[config.mk]
export PLATFORM = asap7
export DESIGN_NAME = bus_cycle_controller
export DESIGN_NICKNAME = d
export VERILOG_FILES = /design/src/rtl/mackerel_bus_pkg.sv /design/src/rtl/bus_watchdog.sv /design/src/rtl/bus_cycle_controller.sv
export SDC_FILE = /design/constraint.sdc
export NUM_CORES = 1
export LEC_CHECK = 0
export CORE_UTILIZATION = 40
export CORNER = WC
export DETAILED_ROUTE_END_ITERATION = 12
export DONT_BUFFER_PORTS = 1
export PLACE_DENSITY = 0.66
export RECOVER_POWER = 50
export REMOVE_ABC_BUFFERS = 1
export SETUP_SLACK_MARGIN = 20.0
export SLEW_MARGIN = 20
export SYNTH_ARGS = -nofsm -noshare
export SYNTH_HDL_FRONTEND = slang
export SYNTH_HIERARCHICAL = 1
export SYNTH_MINIMUM_KEEP_SIZE = 0
export SYNTH_SLANG_ARGS = --single-unit
[constraint.sdc]
# times in ps, capacitances in fF
create_clock -name CLK -period 740 [get_ports CLK]
set_clock_uncertainty 15 [all_clocks]
set_input_delay 148 -clock CLK [delete_from_list [all_inputs] [get_ports CLK]]
set_output_delay 148 -clock CLK [all_outputs]
set_load 10 [all_outputs]
[src/rtl/mackerel_bus_pkg.sv]
`default_nettype none
// ============================================================================
// Module   : mackerel_bus_pkg
// Brief    : Shared types, address map and decode helper for the mackerel-30
//            bus cycle controller.
// Revision : 1.0 - initial release
// ============================================================================
package mackerel_bus_pkg;

  // Target of the current bus cycle
  typedef enum logic [2:0] {
    REGION_DRAM = 3'd0,
    REGION_ROM  = 3'd1,
    REGION_IO   = 3'd2,
    REGION_AVEC = 3'd3,
    REGION_NONE = 3'd4
  } region_e;

  // Bus cycle sequencer states
  typedef enum logic [2:0] {
    ST_IDLE   = 3'd0,
    ST_DECODE = 3'd1,
    ST_WAIT   = 3'd2,
    ST_ACK    = 3'd3,
    ST_FAULT  = 3'd4,
    ST_TERM   = 3'd5
  } bus_state_e;

  // Address map: a region matches when (addr & mask) == base
  localparam logic [31:0] c_dram_base = 32'h0000_0000;
  localparam logic [31:0] c_dram_mask = 32'hF800_0000;
  localparam logic [31:0] c_rom_base  = 32'hE000_0000;
  localparam logic [31:0] c_rom_mask  = 32'hFFF0_0000;
  localparam logic [31:0] c_io_base   = 32'hF000_0000;
  localparam logic [31:0] c_io_mask   = 32'hFFF0_0000;
  localparam logic [31:0] c_boot_base = 32'h0000_0000;
  localparam logic [31:0] c_boot_mask = 32'hFFF0_0000;

  // CPU space function code and the interrupt-acknowledge type field
  localparam logic [2:0] c_fc_cpu_space = 3'b111;
  localparam logic [3:0] c_iack_type    = 4'hF;

  // CPU space is checked first so an IACK is never mistaken for a boot fetch;
  // the boot window shadows the bottom of DRAM while the overlay is active.
  function automatic region_e decode_region(
    input logic [31:0] addr,
    input logic [2:0]  fc,
    input logic        boot_active
  );
    region_e region;
    region = REGION_NONE;
    if (fc == c_fc_cpu_space) begin
      if (addr[19:16] == c_iack_type) begin
        region = REGION_AVEC;
      end
    end else if (boot_active && ((addr & c_boot_mask) == c_boot_base)) begin
      region = REGION_ROM;
    end else if ((addr & c_dram_mask) == c_dram_base) begin
      region = REGION_DRAM;
    end else if ((addr & c_rom_mask) == c_rom_base) begin
      region = REGION_ROM;
    end else if ((addr & c_io_mask) == c_io_base) begin
      region = REGION_IO;
    end
    return region;
  endfunction

endpackage
`default_nettype wire

[src/rtl/bus_watchdog.sv]
`default_nettype none
// ============================================================================
// Module   : bus_watchdog
// Brief    : Saturating bus-cycle timeout counter. 'expired' flags the cycle in
//            which the count reaches TIMEOUT_CYCLES (and stays set after).
// Revision : 1.0 - initial release
// ============================================================================
module bus_watchdog #(
  parameter int TIMEOUT_CYCLES = 1024
) (
  input  logic clk,
  input  logic rst_n,
  input  logic clear,
  input  logic enable,
  output logic expired
);

  localparam int CNT_W = $clog2(TIMEOUT_CYCLES + 1);
  localparam logic [CNT_W-1:0] c_limit = CNT_W'(TIMEOUT_CYCLES);

  logic [CNT_W-1:0] count_q;
  logic [CNT_W-1:0] count_d;

  // Next count: clear wins, otherwise count up and stick at the limit
  always_comb begin
    count_d = count_q;
    if (clear) begin
      count_d = '0;
    end else if (enable && (count_q != c_limit)) begin
      count_d = count_q + 1'b1;
    end
  end

  // Flag on the next count so the consumer acts on the edge the limit is hit
  assign expired = (count_d == c_limit);

  // Count register
  always_ff @(posedge clk) begin
    if (!rst_n) begin
      count_q <= '0;
    end else begin
      count_q <= count_d;
    end
  end

endmodule
`default_nettype wire

[src/rtl/bus_cycle_controller.sv]
`default_nettype none
// ============================================================================
// Module   : bus_cycle_controller
// Brief    : MC68030 bus cycle decoder for mackerel-30: chip selects, DSACK /
//            AVEC / BERR termination and the post-reset ROM boot overlay.
// Revision : 1.0 - initial release
// ============================================================================
module bus_cycle_controller
  import mackerel_bus_pkg::*;
#(
  parameter int ROM_WAIT       = 4,
  parameter int IO_WAIT        = 8,
  parameter int TIMEOUT_CYCLES = 1024,
  parameter int BOOT_CYCLES    = 8
) (
  input  logic        CLK,
  input  logic        RST_n,
  input  logic [31:0] ADDR,
  input  logic [2:0]  FC,
  input  logic        RW,
  input  logic        AS_n,
  input  logic        DSACK0_DRAM_n,
  input  logic        DSACK1_DRAM_n,
  output logic        CS_DRAM_n,
  output logic        CS_ROM_n,
  output logic        CS_IO_n,
  output logic        DSACK0_n,
  output logic        DSACK1_n,
  output logic        BERR_n,
  output logic        AVEC_n
);

  localparam int WAIT_MAX = (ROM_WAIT > IO_WAIT) ? ROM_WAIT : IO_WAIT;
  localparam int WAIT_W   = $clog2(WAIT_MAX + 1);

  localparam logic [WAIT_W-1:0] c_wait_max  = WAIT_W'(WAIT_MAX);
  localparam logic [WAIT_W-1:0] c_rom_cnt   = WAIT_W'(ROM_WAIT);
  localparam logic [WAIT_W-1:0] c_io_cnt    = WAIT_W'(IO_WAIT);
  localparam logic [WAIT_W-1:0] c_avec_cnt  = WAIT_W'(1);
  localparam logic [3:0]        c_boot_lim  = 4'(BOOT_CYCLES);

  // Registers
  logic        as_meta_q, as_meta_d;
  logic        as_s_q, as_s_d;
  bus_state_e  state_q, state_d;
  region_e     region_q, region_d;
  logic [WAIT_W-1:0] wait_cnt_q, wait_cnt_d;
  logic [3:0]  boot_cnt_q, boot_cnt_d;
  logic        cs_dram_n_q, cs_dram_n_d;
  logic        cs_rom_n_q, cs_rom_n_d;
  logic        cs_io_n_q, cs_io_n_d;
  logic        ack0_n_q, ack0_n_d;
  logic        ack1_n_q, ack1_n_d;
  logic        avec_n_q, avec_n_d;
  logic        berr_n_q, berr_n_d;

  // Combinational helpers
  region_e     w_region;
  logic        w_boot_active;
  logic        w_dram_ack;
  logic        w_wd_clear;
  logic        w_wd_enable;
  logic        w_wd_expired;
  logic        w_unused;

  // Direction does not affect selection or termination
  assign w_unused = RW;

  assign w_boot_active = (boot_cnt_q < c_boot_lim);
  assign w_region      = decode_region(ADDR, FC, w_boot_active);
  assign w_dram_ack    = (region_q == REGION_DRAM) && (!DSACK0_DRAM_n || !DSACK1_DRAM_n);
  assign w_wd_clear    = (state_q == ST_DECODE);
  assign w_wd_enable   = (state_q == ST_WAIT);

  bus_watchdog #(
    .TIMEOUT_CYCLES (TIMEOUT_CYCLES)
  ) u_watchdog (
    .clk     (CLK),
    .rst_n   (RST_n),
    .clear   (w_wd_clear),
    .enable  (w_wd_enable),
    .expired (w_wd_expired)
  );

  // Two-flop synchronizer for the asynchronous address strobe
  always_comb begin
    as_meta_d = AS_n;
    as_s_d    = as_meta_q;
  end

  // State, counters and registered outputs
  always_ff @(posedge CLK) begin
    if (!RST_n) begin
      as_meta_q   <= 1'b1;
      as_s_q      <= 1'b1;
      state_q     <= ST_IDLE;
      region_q    <= REGION_NONE;
      wait_cnt_q  <= '0;
      boot_cnt_q  <= '0;
      cs_dram_n_q <= 1'b1;
      cs_rom_n_q  <= 1'b1;
      cs_io_n_q   <= 1'b1;
      ack0_n_q    <= 1'b1;
      ack1_n_q    <= 1'b1;
      avec_n_q    <= 1'b1;
      berr_n_q    <= 1'b1;
    end else begin
      as_meta_q   <= as_meta_d;
      as_s_q      <= as_s_d;
      state_q     <= state_d;
      region_q    <= region_d;
      wait_cnt_q  <= wait_cnt_d;
      boot_cnt_q  <= boot_cnt_d;
      cs_dram_n_q <= cs_dram_n_d;
      cs_rom_n_q  <= cs_rom_n_d;
      cs_io_n_q   <= cs_io_n_d;
      ack0_n_q    <= ack0_n_d;
      ack1_n_q    <= ack1_n_d;
      avec_n_q    <= avec_n_d;
      berr_n_q    <= berr_n_d;
    end
  end

  // Next state, region latch, wait counter and boot counter
  always_comb begin
    state_d    = state_q;
    region_d   = region_q;
    wait_cnt_d = wait_cnt_q;
    boot_cnt_d = boot_cnt_q;
    case (state_q)
      ST_IDLE: begin
        if (!as_s_q) begin
          state_d = ST_DECODE;
        end
      end
      ST_DECODE: begin
        region_d   = w_region;
        wait_cnt_d = '0;
        state_d    = (w_region == REGION_NONE) ? ST_FAULT : ST_WAIT;
      end
      ST_WAIT: begin
        if (wait_cnt_q != c_wait_max) begin
          wait_cnt_d = wait_cnt_q + 1'b1;
        end
        // A strobe release before any acknowledge is an abort, not an error
        if (as_s_q) begin
          state_d = ST_TERM;
        end else begin
          case (region_q)
            REGION_ROM:  if (wait_cnt_q == c_rom_cnt)  state_d = ST_ACK;
            REGION_IO:   if (wait_cnt_q == c_io_cnt)   state_d = ST_ACK;
            REGION_AVEC: if (wait_cnt_q == c_avec_cnt) state_d = ST_ACK;
            default:     state_d = ST_WAIT;
          endcase
          // A DRAM acknowledge landing with the timeout still terminates cleanly
          if ((state_d == ST_WAIT) && w_wd_expired && !w_dram_ack) begin
            state_d = ST_FAULT;
          end
        end
      end
      ST_ACK, ST_FAULT: begin
        if (as_s_q) begin
          state_d = ST_TERM;
        end
      end
      ST_TERM: begin
        state_d = ST_IDLE;
        if (boot_cnt_q != c_boot_lim) begin
          boot_cnt_d = boot_cnt_q + 1'b1;
        end
      end
      default: begin
        state_d = ST_IDLE;
      end
    endcase
  end

  // Output registers: set on state transitions, held otherwise, cleared leaving TERM
  always_comb begin
    cs_dram_n_d = cs_dram_n_q;
    cs_rom_n_d  = cs_rom_n_q;
    cs_io_n_d   = cs_io_n_q;
    ack0_n_d    = ack0_n_q;
    ack1_n_d    = ack1_n_q;
    avec_n_d    = avec_n_q;
    berr_n_d    = berr_n_q;
    if (state_q == ST_TERM) begin
      cs_dram_n_d = 1'b1;
      cs_rom_n_d  = 1'b1;
      cs_io_n_d   = 1'b1;
      ack0_n_d    = 1'b1;
      ack1_n_d    = 1'b1;
      avec_n_d    = 1'b1;
      berr_n_d    = 1'b1;
    end else if (state_q == ST_DECODE) begin
      cs_dram_n_d = (region_d != REGION_DRAM);
      cs_rom_n_d  = (region_d != REGION_ROM);
      cs_io_n_d   = (region_d != REGION_IO);
      berr_n_d    = (state_d != ST_FAULT);
    end else if (state_q == ST_WAIT) begin
      if (state_d == ST_ACK) begin
        ack0_n_d = (region_q != REGION_IO);
        ack1_n_d = (region_q != REGION_ROM);
        avec_n_d = (region_q != REGION_AVEC);
      end
      if (state_d == ST_FAULT) begin
        berr_n_d = 1'b0;
      end
    end
  end

  // DRAM acknowledges pass straight through while DRAM is selected
  assign DSACK0_n  = ack0_n_q & (DSACK0_DRAM_n | cs_dram_n_q);
  assign DSACK1_n  = ack1_n_q & (DSACK1_DRAM_n | cs_dram_n_q);
  assign CS_DRAM_n = cs_dram_n_q;
  assign CS_ROM_n  = cs_rom_n_q;
  assign CS_IO_n   = cs_io_n_q;
  assign BERR_n    = berr_n_q;
  assign AVEC_n    = avec_n_q;

endmodule
`default_nettype wire

==> key figures, run 1 <==
Outcome
  • Status: finished, final reports clean

GRT
  • Total GRT Usage: 0.0564
  • Grt total ovfl: 0
  • Vias in the first global route: 1927
  • Largest net degree at the start of global routing: 16
  • First-pass GRT wire length: 828 um

CTS
  • Clk root buf: BUFx2
  • CTS hold repair buffers: 0
  • Htree depth: 2
  • Num CTS Buffers: 5
  • Clk pin slew, worst setup/hold paths: approximately 51 ps
  • Resize count post-CTS: 0
  • Post-CTS setup buffers: 0
  • Clock Latency Late Sink: approximately 79 ps
  • Clock buffer depth: 2
  • Clock sinks: 34
  • CTS tree: built

STA
  • Final Setup Violations: 0
  • Final hold violations: 0
  • Slew Viols, Final: 0
  • FMAX: between 1500 and 2000 MHz
  • Setup TNS: 0 ps
  • RSZ-0062 raised after global routing: no
  • Fin crit share: 0.878
  • Worst rel slew slack: 0.385
  • Final worst slack: 90.4 ps
  • Slew @ Worst Pin: between 150 and 200 ps
  • Min Clock Period, post-route: 650 ps

Power and ir drop
  • Clock share of power: 0.362
  • Sw frac: 0.249
  • Combinational Power Share: 0.099
  • P_sw: slightly above 20 uW
  • Power density cells: between 2000 and 3000 nW/um2
  • Reg power frac: 0.540
  • Leakage: 406 nW
  • VDD IR max: around 0.0008 V
  • Power, Total: 81.9 uW
  • Cell-internal power: 61.1 uW

Worst setup path
  • Crit path kind: reg -> reg
  • Critical Path AT: 711 ps
  • R2R Path End: BERR_n$_SDFFE_PP1P_
  • Setup crit start: state_q[0]$_SDFF_PN0_
  • Worst setup SP type: flop
  • CP endpoint kind: flop
  • RR Startpoint: state_q[0]$_SDFF_PN0_
  • Slack of the worst reg-to-reg path: 90 ps
  • Worst r2r path cells: 12
  • Worst path required time: roughly 800 ps
  • CP Max Fanout: 8
  • CP endpoint: BERR_n$_SDFFE_PP1P_

Yosys
  • Yosys warns: 33
  • Syn avg cell area: ~0.12 um2
  • Cells after Synth: between 200 and 250
  • Unique masters post-synth: 36
  • Post-synthesis async set-or-reset flop share: 0
  • Top FF cell, synth: DFFHQNx1
  • Sequential area share after synthesis: 0.338
  • Post-Syn Area: 29.3 um2
  • Synth Register Bits: 34

Placement
  • Port Buffers: 0
  • Post-DP HPWL: between 300 and 400 um
  • Pre-CTS setup slack: 98.3 ps
  • RD Place Congestion: approximately 0.56
  • Post-DP Area: 31.0 um2

Route
  • 1st-iter DRT viols: 55
  • Detailed Route WL: just under 500 um
  • Number of vias per cell: around 6.7
  • WL/cell: 1.60 um
  • DRT Pass-1 Iters: 3
  • Vias: roughly 2100
  • Remaining DRCs: 0
  • Antenna-violating nets left: 0

Die
  • Std cell rows: 31
  • Die Ht: 10.6 um
  • Initial Util: 0.410
  • I/O pin total: 48
  • Die Area: 111 um2
  • CORE AREA: ~71 um2
  • Die width: 10.6 um

Layout
  • Layout cell share with drive strength beyond 1: 0.267
  • Layout fillers: ~360
  • Antenna Cells: 0
  • Area growth syn-to-layout: 8.76%
  • Final nets: between 200 and 300
  • Final core occ: 0.446
  • Final std cell area, no fill: 31.9 um2

Hold path
  • Min-Delay Path Class: in -> reg

Run
  • Max cap viols: 0
registers in the layout, indices dropped and copies added (netlist names):
signal and flops:
ack0_n_q 1, CS_ROM_n 1, state_q 3, region_q 3, wait_cnt_q 4, CS_IO_n 1
ack1_n_q 1, BERR_n 1, as_meta_q 1, CS_DRAM_n 1, boot_cnt_q 4, as_s_q 1
u_watchdog/count_q 11, AVEC_n 1
cell families after synthesis:
logic type | share of synthesized area
DFF | 0.338
buffers and inverters | 0.0657
AOI/OAI and AO/OA | 0.196
and+or+nand+nor | 0.373
xor gates and xnor gates | 0.0279
stage by stage:
| stage | cells | hold WS (ps) |
|---|---|---|
| after floorplan | 234 | 51.8 |
| after global placement | 301 | 52.3 |
| after detailed placement | 301 | 53.0 |
| after CTS | 309 | 33.9 |
| after global routing | 309 | 31.1 |
| final | 309 | 36.8 |
routing by layer:
metal	vias to the layer above	track usage	wire, um
M3	84	0.0990	210
M6	0	0	0
M4	16	0.0274	44
M2	1120	0.138	225
M1	852	-	-
M7	-	0	0
M5	0	0.0114	12
area by class of cell:
type / instances / area, um2 / share of cell area
Clock buffer: 7 / 0.773 / 0.0242
Clock inverter: 1 / 0.0729 / 0.00229
Tap cell: 62 / 1.81 / 0.0567
Multi-Input combinational cell: 168 / 17.5 / 0.548
Timing Repair Buffer: 5 / 0.365 / 0.0114
Inverter: 32 / 1.47 / 0.0462
Sequential cell: 34 / 9.91 / 0.311
placed cells by master, fill, tap and decap left out, drive strengths merged, types with 9 or more instances in the layout:
cell    instances
AND2           13
AND3           25
AND4            9
AO21            9
BUF            12
DFFHQN         34
INV            33
NAND2          19
NOR2           10
OA21           14
OR3            21
synth_stat cells, types with 3 or more instances:
| library cell | number | share of area |
|---|---|---|
| AND2x2 | 12 | 0.036 |
| AND3x1 | 25 | 0.075 |
| AND4x1 | 8 | 0.028 |
| AO21x1 | 9 | 0.027 |
| AO31x2 | 3 | 0.024 |
| AOI21x1 | 5 | 0.020 |
| BUFx2 | 4 | 0.010 |
| DFFHQNx1 | 34 | 0.34 |
| INVx1 | 27 | 0.040 |
| INVx2 | 4 | 0.0080 |
| NAND2x1 | 19 | 0.057 |
| NAND3x1 | 3 | 0.016 |
| NOR2x1 | 10 | 0.030 |
| OA21x2 | 14 | 0.049 |
| OAI21x1 | 4 | 0.016 |
| OR2x2 | 5 | 0.015 |
| OR3x1 | 21 | 0.063 |
| OR4x1 | 6 | 0.021 |
| OR5x1 | 3 | 0.012 |
power groups by stage:
stage	clock network (mW)	registers [mW]	logic, mW
4_1_cts	0.0302	0.0442	0.00812
3_5_place_dp	0	0.0461	0.00810
6_report	0.0296	0.0442	0.00807
5_1_grt	0.0314	0.0443	0.00847
2_1_floorplan	0	0.0461	0.00707
3_3_place_gp	0	0.0461	0.00810
critical path, cell delays in order (launching register included):
cell,delay (ps)
DFFHQNx1,110
INVx2,20
OR3x1,57
INVx2,17
INVx1,26
OR4x1,96
NOR2x1,35
OR3x1,39
AND4x1,55
OAI21x1,24
OA31x2,43
OR4x1,61
AO221x1,47
worst min-delay path by stage:
stage / start / endpoint / slack, ps / cells after the start
CTS: RST_n / as_s_q$_SDFF_PN1_ / 34 / 1
global placement: as_meta_q$_SDFF_PN1_ / as_s_q$_SDFF_PN1_ / 52 / 1
floorplan: as_meta_q$_SDFF_PN1_ / as_s_q$_SDFF_PN1_ / 52 / 1
finish: RST_n / as_s_q$_SDFF_PN1_ / 37 / 1
global route: RST_n / as_s_q$_SDFF_PN1_ / 31 / 1
detailed placement: as_meta_q$_SDFF_PN1_ / as_s_q$_SDFF_PN1_ / 53 / 1
Power figures use the tool's default switching activity.
==> run 2, diff against run 1 <==
- PLACE_DENSITY: 0.66 -> 0.68
- clock period: 740 -> 556 ps (I/O delays scaled with it)
==> run 2 against run 1 <==
Effect of this change: the run now ends with setup timing unresolved; total power is 47% higher; utilization is 3.0 points higher; hold slack worse by 29 ps; worst setup slack worse by 120 ps; clock-buffer cell count is 1 higher; global-route usage is 0.20 points higher; via count is 6.3% higher; sequential share of layout area is 1.9 points lower; die area stayed put; flip-flop and latch count stayed put; critical endpoint unchanged; largest cell class unchanged.
==> key figures, run 2 (synthesis results as in run 1) <==
Outcome
  • Status: finished, violations left
  • Failing checks: setup timing

Worst setup path
  • Worst r2r path cells: 13
  • Worst setup SP type: flop
  • Critical Path AT: between 600 and 700 ps
  • Worst path required time: around 630 ps
  • CP endpoint: BERR_n$_SDFFE_PP1P_
  • CP Max Fanout: 4
  • Crit path kind: reg -> reg
  • Slack of the worst reg-to-reg path: -29 ps
  • Setup crit start: state_q[0]$_SDFF_PN0_
  • RR Startpoint: state_q[0]$_SDFF_PN0_
  • R2R Path End: BERR_n$_SDFFE_PP1P_
  • CP endpoint kind: flop

Hold path
  • Cells on Worst Hold Path: 1
  • Min-Delay Path Class: in -> reg

STA
  • Fin crit share: 1.05
  • Slew Viols, Final: 0
  • RSZ-0062 raised after global routing: yes
  • Final worst slack: -29.3 ps
  • Min Clock Period, post-route: just under 600 ps
  • Slew @ Worst Pin: about 170 ps
  • Final Setup Violations: 3
  • FMAX: ~1700 MHz
  • Final hold violations: 0
  • Worst rel slew slack: 0.481

CTS
  • Num CTS Buffers: 5
  • Htree depth: 2
  • Clock Latency Late Sink: around 79 ps
  • Clk root buf: BUFx2
  • Clock sinks: 34
  • CTS tree: built
  • Clk pin slew, worst setup/hold paths: approximately 56 ps
  • Clock buffer depth: 2

GRT
  • Vias in the first global route: between 2000 and 2500
  • Grt total ovfl: 0
  • First-pass GRT wire length: 860 um
  • Largest net degree at the start of global routing: 16
  • Total GRT Usage: 0.0584

Layout
  • Register area: just under 10 um2
  • Regs by FF count: u_watchdog/count_q x11, boot_cnt_q x4, wait_cnt_q x4
  • Multi-input gate area: around 17 um2
  • Final std cell area, no fill: between 30 and 40 um2
  • Layout cell share with drive strength beyond 1: 0.343
  • Final core occ: 0.476
  • Area growth syn-to-layout: 16.0%
  • Layout fillers: around 360
  • Commonest non-fill, non-tap cell in the layout: DFFHQNx1
  • Most frequent cells in the layout: DFFHQNx1 (34), BUFx2 (31), INVx1 (26)
  • Max reg flops: 11
  • Antenna Cells: 0
  • Reg with most FFs: u_watchdog/count_q
  • Final nets: roughly 310

Die
  • Initial Util: 0.410
  • Die width: 10.6 um
  • Std cell rows: 31
  • CORE AREA: between 70 and 80 um2
  • Die Ht: 10.6 um
  • Die Area: about 110 um2
  • I/O pin total: 48

Placement
  • Port Buffers: 0
  • Post-DP Area: 32.5 um2
  • RD Place Congestion: 0.549
  • Post-DP HPWL: slightly above 400 um

Route
  • Vias: about 2200
  • Remaining DRCs: 0
  • DRT Pass-1 Iters: 4
  • Detailed Route WL: 528 um
  • WL/cell: 1.59 um
  • Number of vias per cell: roughly 6.6
  • Antenna-violating nets left: 0
  • 1st-iter DRT viols: 45

Power and ir drop
  • Power, Total: roughly 120 uW
  • Leakage: 457 nW
  • Power density cells: 3540 nW/um2
  • VDD IR max: 0.00120 V

Run
  • Max cap viols: 0
==> run 2: cell count changes in the layout (fill, tap and decap cells not counted), sizes merged <==
cell	previous run	this run
BUF	12	37
INV	33	32
==> run 2: worst min-delay path by stage <==
| stage | from | endpoint | slack, ps |
|---|---|---|---|
| floorplan | as_meta_q$_SDFF_PN1_ | as_s_q$_SDFF_PN1_ | 52 |
| CTS | RST_n | state_q[1]$_SDFF_PN0_ | 5 |
| global placement | as_meta_q$_SDFF_PN1_ | as_s_q$_SDFF_PN1_ | 52 |
| finish | RST_n | state_q[1]$_SDFF_PN0_ | 8 |
| global route | RST_n | state_q[1]$_SDFF_PN0_ | 1 |
| detailed placement | as_meta_q$_SDFF_PN1_ | as_s_q$_SDFF_PN1_ | 53 |
==> run 2: timing repair <==
action / 4_1_cts / 5_1_grt
pin swaps: 5 / 4
hold buffers: 1 / 0
setup buffers: 1 / 2
endpoints found under the hold margin: 1 / 0
setup endpoints to repair: 3 / 4
gates resized for setup: 2 / 2
==> run 2: final cells by class <==
type | count | area share
Clock buffer | 8 | 0.0330
Inverter | 32 | 0.0442
Multi-Input combinational cell | 168 | 0.514
Sequential cell | 34 | 0.292
Tap cell | 62 | 0.0532
Timing Repair Buffer | 29 | 0.0635
==> run 2: per-layer routing <==
metal,track usage,wire [um],up-vias
M1,-,-,900
M2,0.133,225,1178
M3,0.111,235,101
M4,0.0270,52,23
M5,0.0141,15,0
M6,0,0,0
M7,0,0,-
==> run 2: worst max-delay path, stage by stage, from the launching register on <==
cell      delay, ps
DFFHQNx1         95
INVx2            17
OR3x1            60
INVx2            22
INVx2            14
BUFx3            31
OR3x1            53
NOR2x1           24
AO221x1          40
AND4x1           52
OAI21x1          25
OA31x2           42
OR4x1            53
AO221x1          47
==> run 2: through the flow <==
step	setup TNS [ps]	instances	hold slack (ps)	setup WS, ps
after floorplan	-211	234	51.8	-94.6
after global placement	-79.5	321	52.0	-47.9
after detailed placement	-72.3	321	52.9	-44.5
after CTS	-73.3	331	5.32	-37.0
after global routing	-117	333	1.05	-51.8
final	-52.6	333	7.71	-29.3
==> run 2: where the power goes <==
| part | switching, mW | internal, mW |
|---|---|---|
| clock | 0.0202 | 0.0297 |
| combinational | 0.00687 | 0.00445 |
| sequential | 0.000709 | 0.0579 |
| total | 0.0277 | 0.0920 |
